[src/rtl/riscvboy_mem_arb_pkg.sv]
// Shared definitions for the riscvboy memory arbiter.
// Contents:
//   *_DEF        default widths and the starvation limit
//   CNT_W        width of the fetch-denial counter (limit range 1..15)
//   arb_state_t  arbiter FSM state: idle or which port owns the outstanding read
//   owner_t      which port is being presented to the bus this cycle
package riscvboy_mem_arb_pkg;

    localparam int ADDR_W_DEF     = 32;
    localparam int DATA_W_DEF     = 32;
    localparam int STARVE_MAX_DEF = 4;
    localparam int CNT_W          = 4;

    typedef enum logic [1:0] {
        ARB_IDLE = 2'd0,  // no read outstanding
        ARB_RD_I = 2'd1,  // fetch read outstanding
        ARB_RD_D = 2'd2   // data read outstanding
    } arb_state_t;

    typedef enum logic [1:0] {
        OWN_NONE = 2'd0,
        OWN_IF   = 2'd1,
        OWN_D    = 2'd2
    } owner_t;

endpackage

[src/rtl/riscvboy_mem_arb_if.sv]
// Signal bundle for the arbiter: fetch port, data port and shared bus.
// Modports:
//   slave  - the arbiter: takes requests from both core ports and bus
//            responses, drives grants/responses to the core and the bus request.
//   master - the surrounding core and memory that talk to the arbiter.
// Handshake: a core port holds req (and its fields) until gnt is seen high in
// the same cycle; gnt means the bus accepted it. rvalid is a one-cycle pulse
// carrying rdata; it has no back-pressure. rdata is 0 whenever rvalid is 0.
interface riscvboy_mem_arb_if
    import riscvboy_mem_arb_pkg::*;
#(
    parameter int ADDR_W = ADDR_W_DEF,
    parameter int DATA_W = DATA_W_DEF
);
    // fetch port
    logic              if_req;
    logic [ADDR_W-1:0] if_addr;
    logic              if_gnt;
    logic              if_rvalid;
    logic [DATA_W-1:0] if_rdata;
    // data port
    logic                d_req;
    logic                d_we;
    logic [DATA_W/8-1:0] d_wbe;
    logic [ADDR_W-1:0]   d_addr;
    logic [DATA_W-1:0]   d_wdata;
    logic                d_gnt;
    logic                d_rvalid;
    logic [DATA_W-1:0]   d_rdata;
    // shared memory bus
    logic                bus_req;
    logic                bus_we;
    logic [DATA_W/8-1:0] bus_wbe;
    logic [ADDR_W-1:0]   bus_addr;
    logic [DATA_W-1:0]   bus_wdata;
    logic                bus_gnt;
    logic                bus_rvalid;
    logic [DATA_W-1:0]   bus_rdata;

    modport slave (
        input  if_req, if_addr,
        output if_gnt, if_rvalid, if_rdata,
        input  d_req, d_we, d_wbe, d_addr, d_wdata,
        output d_gnt, d_rvalid, d_rdata,
        output bus_req, bus_we, bus_wbe, bus_addr, bus_wdata,
        input  bus_gnt, bus_rvalid, bus_rdata
    );

    modport master (
        output if_req, if_addr,
        input  if_gnt, if_rvalid, if_rdata,
        output d_req, d_we, d_wbe, d_addr, d_wdata,
        input  d_gnt, d_rvalid, d_rdata,
        input  bus_req, bus_we, bus_wbe, bus_addr, bus_wdata,
        output bus_gnt, bus_rvalid, bus_rdata
    );

endinterface

[src/rtl/riscvboy_mem_arb_starve_ctr.sv]
// Saturating counter of consecutive cycles in which fetch wanted the bus but
// was not granted.
// Ports:
//   clk, rst  clock, synchronous active-high reset
//   inc       count one more denial (holds once saturated)
//   clr       clear to zero (wins over inc)
//   cnt       current count
//   sat       count has reached MAX; fetch must win the next issue slot
module riscvboy_mem_arb_starve_ctr
    import riscvboy_mem_arb_pkg::*;
#(
    parameter int MAX = STARVE_MAX_DEF
) (
    input  logic             clk,
    input  logic             rst,
    input  logic             inc,
    input  logic             clr,
    output logic [CNT_W-1:0] cnt,
    output logic             sat
);
    localparam logic [CNT_W-1:0] MAX_C = CNT_W'(MAX);

    assign sat = (cnt == MAX_C);

    always_ff @(posedge clk) begin
        if (rst) begin
            cnt <= '0;
        end else if (clr) begin
            cnt <= '0;
        end else if (inc && !sat) begin
            cnt <= cnt + 1'b1;
        end
    end

endmodule

[src/rtl/riscvboy_mem_arb.sv]
// Shares one single-port memory bus between the fetch (read-only) port and the
// data port. Data wins by default; after STARVE_MAX consecutive fetch denials
// fetch is forced through. At most one read is outstanding; its response is
// routed combinationally back to the port that issued it.
// Ports:
//   clk_sys, rst_sys  clock, synchronous active-high reset
//   bus               fetch/data/bus signal bundle (slave side)
//   err               sticky: bus rvalid arrived with no read outstanding
//   state             current FSM state (debug)
//   starve_cnt        current fetch-denial count (debug)
module riscvboy_mem_arb
    import riscvboy_mem_arb_pkg::*;
#(
    parameter int ADDR_W     = ADDR_W_DEF,
    parameter int DATA_W     = DATA_W_DEF,
    parameter int STARVE_MAX = STARVE_MAX_DEF
) (
    input  logic                   clk_sys,
    input  logic                   rst_sys,
    riscvboy_mem_arb_if.slave      bus,
    output logic                   err,
    output arb_state_t             state,
    output logic [CNT_W-1:0]       starve_cnt
);
    localparam int BE_W = DATA_W / 8;

    arb_state_t        state_q, state_d;
    owner_t            sel;
    logic              issue_ok;
    logic              starve_sat;
    logic              if_gnt_w, d_gnt_w;
    logic              if_rvalid_w, d_rvalid_w;
    logic [ADDR_W-1:0] addr_mux;
    logic [DATA_W-1:0] wdata_mux;
    logic [BE_W-1:0]   wbe_mux;
    logic              we_mux;

    // A new request may go out when idle, or in the very cycle the
    // outstanding read completes (back-to-back issue).
    always_comb begin
        issue_ok = (state_q == ARB_IDLE) || bus.bus_rvalid;
        sel      = OWN_NONE;
        if (issue_ok) begin
            if (bus.d_req && !(bus.if_req && starve_sat)) begin
                sel = OWN_D;
            end else if (bus.if_req) begin
                sel = OWN_IF;
            end
        end
    end

    // Bus fields follow the selected port; reads always carry all byte lanes.
    always_comb begin
        we_mux    = 1'b0;
        wbe_mux   = '0;
        addr_mux  = '0;
        wdata_mux = '0;
        case (sel)
            OWN_D: begin
                we_mux    = bus.d_we;
                wbe_mux   = bus.d_we ? bus.d_wbe : '1;
                addr_mux  = bus.d_addr;
                wdata_mux = bus.d_wdata;
            end
            OWN_IF: begin
                wbe_mux  = '1;
                addr_mux = bus.if_addr;
            end
            default: ;
        endcase
    end

    assign bus.bus_req   = (sel != OWN_NONE);
    assign bus.bus_we    = we_mux;
    assign bus.bus_wbe   = wbe_mux;
    assign bus.bus_addr  = addr_mux;
    assign bus.bus_wdata = wdata_mux;

    assign if_gnt_w = (sel == OWN_IF) && bus.bus_gnt;
    assign d_gnt_w  = (sel == OWN_D) && bus.bus_gnt;
    assign bus.if_gnt = if_gnt_w;
    assign bus.d_gnt  = d_gnt_w;

    // Response routing by the owner recorded in the state.
    assign if_rvalid_w   = (state_q == ARB_RD_I) && bus.bus_rvalid;
    assign d_rvalid_w    = (state_q == ARB_RD_D) && bus.bus_rvalid;
    assign bus.if_rvalid = if_rvalid_w;
    assign bus.d_rvalid  = d_rvalid_w;
    assign bus.if_rdata  = if_rvalid_w ? bus.bus_rdata : '0;
    assign bus.d_rdata   = d_rvalid_w ? bus.bus_rdata : '0;

    // A new grant overrides the return to idle after a completing read.
    always_comb begin
        state_d = state_q;
        if ((state_q != ARB_IDLE) && bus.bus_rvalid) begin
            state_d = ARB_IDLE;
        end
        if (d_gnt_w) begin
            state_d = bus.d_we ? ARB_IDLE : ARB_RD_D;
        end else if (if_gnt_w) begin
            state_d = ARB_RD_I;
        end
    end

    always_ff @(posedge clk_sys) begin
        if (rst_sys) begin
            state_q <= ARB_IDLE;
        end else begin
            state_q <= state_d;
        end
    end

    always_ff @(posedge clk_sys) begin
        if (rst_sys) begin
            err <= 1'b0;
        end else if ((state_q == ARB_IDLE) && bus.bus_rvalid) begin
            err <= 1'b1;
        end
    end

    // Any cycle fetch asks and is not granted (lost arbitration, blocked by
    // an outstanding read, or bus gnt low) counts as a denial.
    riscvboy_mem_arb_starve_ctr #(
        .MAX (STARVE_MAX)
    ) u_starve (
        .clk (clk_sys),
        .rst (rst_sys),
        .inc (bus.if_req && !if_gnt_w),
        .clr (!bus.if_req || if_gnt_w),
        .cnt (starve_cnt),
        .sat (starve_sat)
    );

    assign state = state_q;

endmodule

[src/flat_wrapper.sv]
// flat-port wrapper written by rule: the top's interface ports become plain ports
module riscvboy_mem_arb_flat import riscvboy_mem_arb_pkg::*;
#(
    parameter int ADDR_W     = ADDR_W_DEF,
    parameter int DATA_W     = DATA_W_DEF,
    parameter int STARVE_MAX = STARVE_MAX_DEF
)
  (clk_sys, rst_sys, err, state, starve_cnt, bus_if_req, bus_if_addr, bus_if_gnt, bus_if_rvalid, bus_if_rdata, bus_d_req, bus_d_we, bus_d_wbe, bus_d_addr, bus_d_wdata, bus_d_gnt, bus_d_rvalid, bus_d_rdata, bus_bus_req, bus_bus_we, bus_bus_wbe, bus_bus_addr, bus_bus_wdata, bus_bus_gnt, bus_bus_rvalid, bus_bus_rdata);
  riscvboy_mem_arb_if #(.ADDR_W(ADDR_W), .DATA_W(DATA_W)) bus_i ();
  input  logic clk_sys;
  input  logic rst_sys;
  output logic err;
  output arb_state_t state;
  output logic [CNT_W-1:0] starve_cnt;
  input wire logic [$bits(bus_i.if_req)-1:0] bus_if_req;
  input wire logic [$bits(bus_i.if_addr)-1:0] bus_if_addr;
  output wire logic [$bits(bus_i.if_gnt)-1:0] bus_if_gnt;
  output wire logic [$bits(bus_i.if_rvalid)-1:0] bus_if_rvalid;
  output wire logic [$bits(bus_i.if_rdata)-1:0] bus_if_rdata;
  input wire logic [$bits(bus_i.d_req)-1:0] bus_d_req;
  input wire logic [$bits(bus_i.d_we)-1:0] bus_d_we;
  input wire logic [$bits(bus_i.d_wbe)-1:0] bus_d_wbe;
  input wire logic [$bits(bus_i.d_addr)-1:0] bus_d_addr;
  input wire logic [$bits(bus_i.d_wdata)-1:0] bus_d_wdata;
  output wire logic [$bits(bus_i.d_gnt)-1:0] bus_d_gnt;
  output wire logic [$bits(bus_i.d_rvalid)-1:0] bus_d_rvalid;
  output wire logic [$bits(bus_i.d_rdata)-1:0] bus_d_rdata;
  output wire logic [$bits(bus_i.bus_req)-1:0] bus_bus_req;
  output wire logic [$bits(bus_i.bus_we)-1:0] bus_bus_we;
  output wire logic [$bits(bus_i.bus_wbe)-1:0] bus_bus_wbe;
  output wire logic [$bits(bus_i.bus_addr)-1:0] bus_bus_addr;
  output wire logic [$bits(bus_i.bus_wdata)-1:0] bus_bus_wdata;
  input wire logic [$bits(bus_i.bus_gnt)-1:0] bus_bus_gnt;
  input wire logic [$bits(bus_i.bus_rvalid)-1:0] bus_bus_rvalid;
  input wire logic [$bits(bus_i.bus_rdata)-1:0] bus_bus_rdata;
  assign bus_i.if_req = bus_if_req;
  assign bus_i.if_addr = bus_if_addr;
  assign bus_if_gnt = bus_i.if_gnt;
  assign bus_if_rvalid = bus_i.if_rvalid;
  assign bus_if_rdata = bus_i.if_rdata;
  assign bus_i.d_req = bus_d_req;
  assign bus_i.d_we = bus_d_we;
  assign bus_i.d_wbe = bus_d_wbe;
  assign bus_i.d_addr = bus_d_addr;
  assign bus_i.d_wdata = bus_d_wdata;
  assign bus_d_gnt = bus_i.d_gnt;
  assign bus_d_rvalid = bus_i.d_rvalid;
  assign bus_d_rdata = bus_i.d_rdata;
  assign bus_bus_req = bus_i.bus_req;
  assign bus_bus_we = bus_i.bus_we;
  assign bus_bus_wbe = bus_i.bus_wbe;
  assign bus_bus_addr = bus_i.bus_addr;
  assign bus_bus_wdata = bus_i.bus_wdata;
  assign bus_i.bus_gnt = bus_bus_gnt;
  assign bus_i.bus_rvalid = bus_bus_rvalid;
  assign bus_i.bus_rdata = bus_bus_rdata;
  riscvboy_mem_arb #(.ADDR_W(ADDR_W), .DATA_W(DATA_W), .STARVE_MAX(STARVE_MAX)) u_core (.clk_sys(clk_sys), .rst_sys(rst_sys), .bus(bus_i), .err(err), .state(state), .starve_cnt(starve_cnt));
endmodule
[config.mk]
export PLATFORM = ihp-sg13g2
export DESIGN_NAME = riscvboy_mem_arb_flat
export DESIGN_NICKNAME = d
export VERILOG_FILES = /design/src/rtl/riscvboy_mem_arb_pkg.sv /design/src/rtl/riscvboy_mem_arb_if.sv /design/src/rtl/riscvboy_mem_arb_starve_ctr.sv /design/src/rtl/riscvboy_mem_arb.sv /design/src/flat_wrapper.sv
export SDC_FILE = /design/constraint.sdc
export NUM_CORES = 1
export LEC_CHECK = 0
export BUFFER_PORTS_ARGS = -buffer_cell sg13g2_buf_2
export CAP_MARGIN = 20
export CELL_PAD_IN_SITES_DETAIL_PLACEMENT = 1
export CELL_PAD_IN_SITES_GLOBAL_PLACEMENT = 1
export CORE_ASPECT_RATIO = 0.75
export CORE_MARGIN = 18
export CORE_UTILIZATION = 20
export DETAILED_ROUTE_END_ITERATION = 7
export GPL_TIMING_DRIVEN = 0
export PLACE_DENSITY_LB_ADDON = 0.1
export SLEW_MARGIN = 10
export SYNTH_ARGS = -nofsm -noshare
export SYNTH_HDL_FRONTEND = slang
export SYNTH_SLANG_ARGS = --single-unit
[constraint.sdc]
create_clock -name clk_sys -period 1.1 [get_ports clk_sys]
set_clock_uncertainty 0.05 [all_clocks]
set_input_delay 0.055 -clock clk_sys [delete_from_list [all_inputs] [get_ports clk_sys]]
set_output_delay 0.055 -clock clk_sys [all_outputs]
set_load 0.05 [all_outputs]
# After elaboration in Yosys (flattened, before gate mapping)
# Index checks and enable logic that the tools add are counted.
word_totals:
  reg_bits: 7
  ram_bits: 0
  in_bits: 139
  latch_bits: 0
  memories: 0
  mem_bits_ro: 0
  output_inout_bits: 145
classes:
  n_lt_le_gt_ge: 0
  n_mul: 0
  shifts: 0
  n_eq_ne: 5
  add_sub_neg: 1
  muxes: 14
  div_mod_pow: 0
  n_bitwise: 0
  reduce_logical: 21
ops:
  columns: ["operator", "count"]
  rows:
  - ["2-to-1 mux 32 bit", 3]
  - ["case mux 32 bit (2 select lines)", 1]
  - ["2-to-1 mux 2 bit", 6]
  - ["logical AND 1 bit", 10]
  - ["case mux 4 bit (2 select lines)", 1]
  - ["adder 4 x 1 -> 4 bit, second input constant", 1]
  - ["== test 2 x 1 -> 1 bit, second input constant", 2]
  - ["== test 2 bit, second input constant", 2]
  - ["== test 4 x 3 -> 1 bit, second input constant", 1]
  - ["zero test 1 bit", 4]
  - ["2-to-1 mux 4 bit", 1]
  - ["nonzero test 2 bit", 2]
  - ["nonzero test 3 bit", 1]
  - ["zero test 2 bit", 1]
  - ["logical OR 1 bit", 2]
  - ["2-to-1 mux 1 bit", 2]
  - ["OR reduction 2 bit", 1]

# Logic depth before layout (Yosys ltp)
logic_depth:
  word_depth: 11
  ltp_mapped: 7
  mapped_depth_nobuf: 4

# By module
# From an unflattened synthesis, not the netlist that was laid out.
unflattened:
  cells_unflattened: 237
  area_unflattened_um2: 2444.6
by_module_without_submodules:
  columns: ["mod", "cells_per_inst", "area_per_inst_um2", "seq_area_each_um2", "instances"]
  rows:
  - ["riscvboy_mem_arb", 219, 2083.5, 147.0, 1]
  - ["riscvboy_mem_arb_starve_ctr", 18, 361.1, 196.0, 1]

# Worst setup path before layout
# No wires, ideal clock.
synth_path:
  path_kind: "register to output"
  start: "reg u_core.u_starve.cnt[3]"
  end: "out bus_bus_addr[22]"
  required_time_ns: 0.995
  arrival_ns: 1.219
  path_stages_with_launch: 7
  path_slack_ns: -0.224
  path_cell_list: "dfrbpq_1 -> nand2b_2 -> o21ai_1 -> buf_4 -> buf_8 -> nand3_1 -> a21oi_1"
synth_via:
  elab_chain_cells: 8
  elab_cells_between_ends: 9
synth_rtl:
  columns: ["element", "line_no", "text"]
  rows:
  - ["from (decl)", "riscvboy_mem_arb_starve_ctr.sv:18", "output logic [CNT_W-1:0] cnt,"]
  - ["from (signal assigned)", "riscvboy_mem_arb_starve_ctr.sv:31", "cnt <= cnt + 1'b1;"]
  - ["== test 4 x 3 -> 1 bit (*)", "riscvboy_mem_arb_starve_ctr.sv:23", "assign sat = (cnt == MAX_C);"]
  - ["logical AND 1 bit (*)", "riscvboy_mem_arb.sv:44", "if (bus.d_req && !(bus.if_req && starve_sat)) begin"]
  - ["zero test 1 bit (*)", "riscvboy_mem_arb.sv:44", null]
  - ["logical AND 1 bit (*)", "riscvboy_mem_arb.sv:44", null]
  - ["2-to-1 mux 2 bit (*)", "riscvboy_mem_arb.sv:44", null]
  - ["2-to-1 mux 2 bit (*)", "riscvboy_mem_arb.sv:43", "if (issue_ok) begin"]
  - ["== test 2 x 1 -> 1 bit or == test 2 bit (tied branches)", "riscvboy_mem_arb.sv:58", "case (sel)"]
  - ["case mux 32 bit (2 select lines) (*)", "riscvboy_mem_arb.sv:58", null]
  - ["to (decl)", "flat_wrapper.sv:31", "output wire logic [$bits(bus_i.bus_addr)-1:0] bus_bus_addr;"]
# Every way passes the cells marked *; elsewhere a longest branch is shown, timed or not.

# Worst setup path in the final report
layout_path:
  start: "reg u_core.u_starve.cnt[3]"
  end: "out bus_bus_addr[14]"
# The elaborated chain is that of the path after synthesis.

==> results_dict.tcl <==
set metrics [dict create \
    power_density_mw_per_mm2 239.0 \
    rows 27 \
    final_layout_size_suffix_gt1_share_pct 70.03 \
    finalSetupViolCount 109 \
    htreeDepth 1 \
    drt-initial-drc-count 161 \
    drc 0 \
    synthCells 281 \
    violations "setup timing" \
    dp_hpwl_um 16150 \
    drv_cap 0 \
    synth_ff_type "dfrbpq_1" \
    syn_area_mm2 0.003034 \
    routed_via_density 5.328 \
    synth_area_leader_cell "and2_1" \
    placed_area_mm2 0.006095 \
    start_util_pct 20.99 \
    vias 3431 \
    tap_cells 0 \
    die_w_um 178.2 \
    regArea_um2 353.8 \
    grt_max_degree 9 \
    io_pins 284 \
    cp-start-kind "flip-flop" \
    vdd_drop_max_mv 4.068 \
    root_buffer "buf_8" \
    first_pass_iters 4 \
    grt_pass1_wl_um 29660 \
    multiInputGateArea_mm2 0.002527 \
    area_growth_pct 216.2 \
    hold_viol 0 \
    synth_cell_types 30 \
    synthTopCellsByCount "98 x and2_1, 65 x nand3_1, 40 x a21oi_1, 12 x buf_1, 9 x buf_8" \
    worst_slew_pin_slew_ns 0.1874 \
    wl_per_cell_um 37.59 \
    whs_ns 0.02389 \
    gp_congestion 0.6034 \
    design_area_mm2 0.009593 \
    cts_inserted_buffers 3 \
    finalCriticalPeriod_ns 1.296 \
    yosysSeqAreaShare_pct 11.30 \
    num-fill-cells 922 \
    ys_seq_elements 7 \
    fp.dieArea_mm2 0.02542 \
    yosys-top-cells-area "and2_1 29%, nand3_1 19%, a21oi_1 12%" \
    cp_max_fo 8 \
    nNetsFinal 784 \
    io_buffers 282 \
    crit_required_ns 1.00 \
    hold_path.class "in2reg" \
    cts_num_sinks 7 \
    grt_pass1_vias 3510 \
    grt_usage_pct 10.58 \
    wl_um 24210 \
    maxSlewViolCount 0 \
    antenna_found_initial 0 \
    clkLatencyLatePin_ns 0.12 \
    fin_crit_sh_pct 117.9 \
    path_class "reg2out" \
    grt_setup_unrepaired "true" \
    setup_slack_ns -0.1965 \
    antenna_left 0 \
    netlist.area_leader.share_pct 29.31 \
    end_kind "output pin" \
    die_h_um 142.7 \
    grt_overflow 0 \
    hold_buffers 0 \
    p_leak_nw 402.8 \
    yosys_warnings 1 \
    core_area_mm2 0.01445 \
    critical_path_arrival_ns 1.19 \
    drv_fanout 0 \
    antenna_cells 0 \
    slew_headroom_pct 92.53 \
    clkTransAtPathRegs_ns 0.02 \
    cts_tree "built" \
    clockBufferDepth 2 \
    yosysMostFrequentCell "and2_1" \
    syn_area_per_cell_um2 10.80 \
    status "finished, violations left" \
    fmax_ghz 0.7713 \
]
-- per-layer routing --
layer	routed length (µm)	GRT usage, %	part of all wire (%)	up-vias
Metal1	-	-	-	1680
Metal2	13010	26.28	54	1682
Metal3	10550	16.96	44	67
Metal4	623	0.1628	2.6	2
Metal5	21	0	0.087	-
-- registers in the layout, summed over array words and instances (netlist names) --
signal and cells:
u_core.state 2, u_core.u_starve.cnt 4, u_core.err 1
-- final timing paths --
path	start	to	slack (ns)	cells after the start
worst max-delay path	u_core.u_starve.cnt[3]$_SDFFE_PP0P_	bus_bus_addr[14]	-0.20	8
worst max register to register	u_core.state[1]$_SDFFE_PP0P_	u_core.state[1]$_SDFFE_PP0P_	0.03	7
worst min register to register	u_core.err$_SDFFE_PP0P_	u_core.err$_SDFFE_PP0P_	0.26	2
worst min-delay path	rst_sys	u_core.state[1]$_SDFFE_PP0P_	0.02	2
-- power by group --
part           internal, mW  switching (mW)
Combinational         0.849           0.801
Clock                 0.203          0.0767
Sequential            0.358         0.00504
-- metrics by stage --
step / total power, mW / setup TNS [ns] / utilization, % / worst slack, ns / cells
after global placement: 1.404 / -1.178 / 40.87 / -0.03492 / 569
after global routing: 2.382 / -17.64 / 66.38 / -0.2549 / 644
after floorplan: 1.017 / -1.612 / - / -0.04164 / 287
after detailed placement: 1.438 / -20.43 / 42.17 / -0.4244 / 595
after CTS: 2.133 / -9.348 / 57.11 / -0.1903 / 619
final: 2.293 / -10.48 / 66.38 / -0.1965 / 644
-- layout make-up --
| cell class | count | area share [%] |
|---|---|---|
| Timing Repair Buffer | 358 | 61.53 |
| Multi-Input combinational cell | 238 | 26.35 |
| Buffer | 26 | 6.733 |
| Sequential cell | 7 | 3.688 |
| Clock buffer | 3 | 0.7377 |
| Tie cell | 7 | 0.5296 |
| Inverter | 4 | 0.3783 |
| Clock inverter | 1 | 0.05674 |
-- repair_timing --
action                                  4_1_cts  5_1_grt
resized for setup                           266      143
pin swaps                                    73       76
setup buffers                                23       28
endpoints found under the setup margin      129      128
-- cell usage in the layout, fill, tap and decap left out, drive strengths merged --
cell type	n
a21oi	40
and2	98
and3	1
buf	387
dfrbpq	7
inv	5
nand2	2
nand2b	4
nand3	65
nor2	6
nor2b	1
nor3	5
nor4	2
o21ai	7
or2	1
or3	1
or4	2
tiehi	7
xnor2	1
xor2	2
-- critical path: stages (launching register included) --
cell and delay (ns):
dfrbpq_2 0.18, nand2b_2 0.12, o21ai_1 0.10, buf_4 0.14
buf_8 0.09, buf_16 0.07, nand3_1 0.12, a21oi_2 0.14
buf_8 0.12
-- logic make-up (layout without fill, tap and decap cells) --
kind of cell              Yosys count  after routing  share of synthesized area, %
and+or+nand+nor                   188            188                         57.42
buffers and inverters              35            392                         15.55
other                               1              7                        0.2392
DFF                                 7              7                         11.30
AOI/OAI and AO/OA                  47             47                         14.06
xor gates and xnor gates            3              3                         1.435
(Power assumes the default switching activity.)
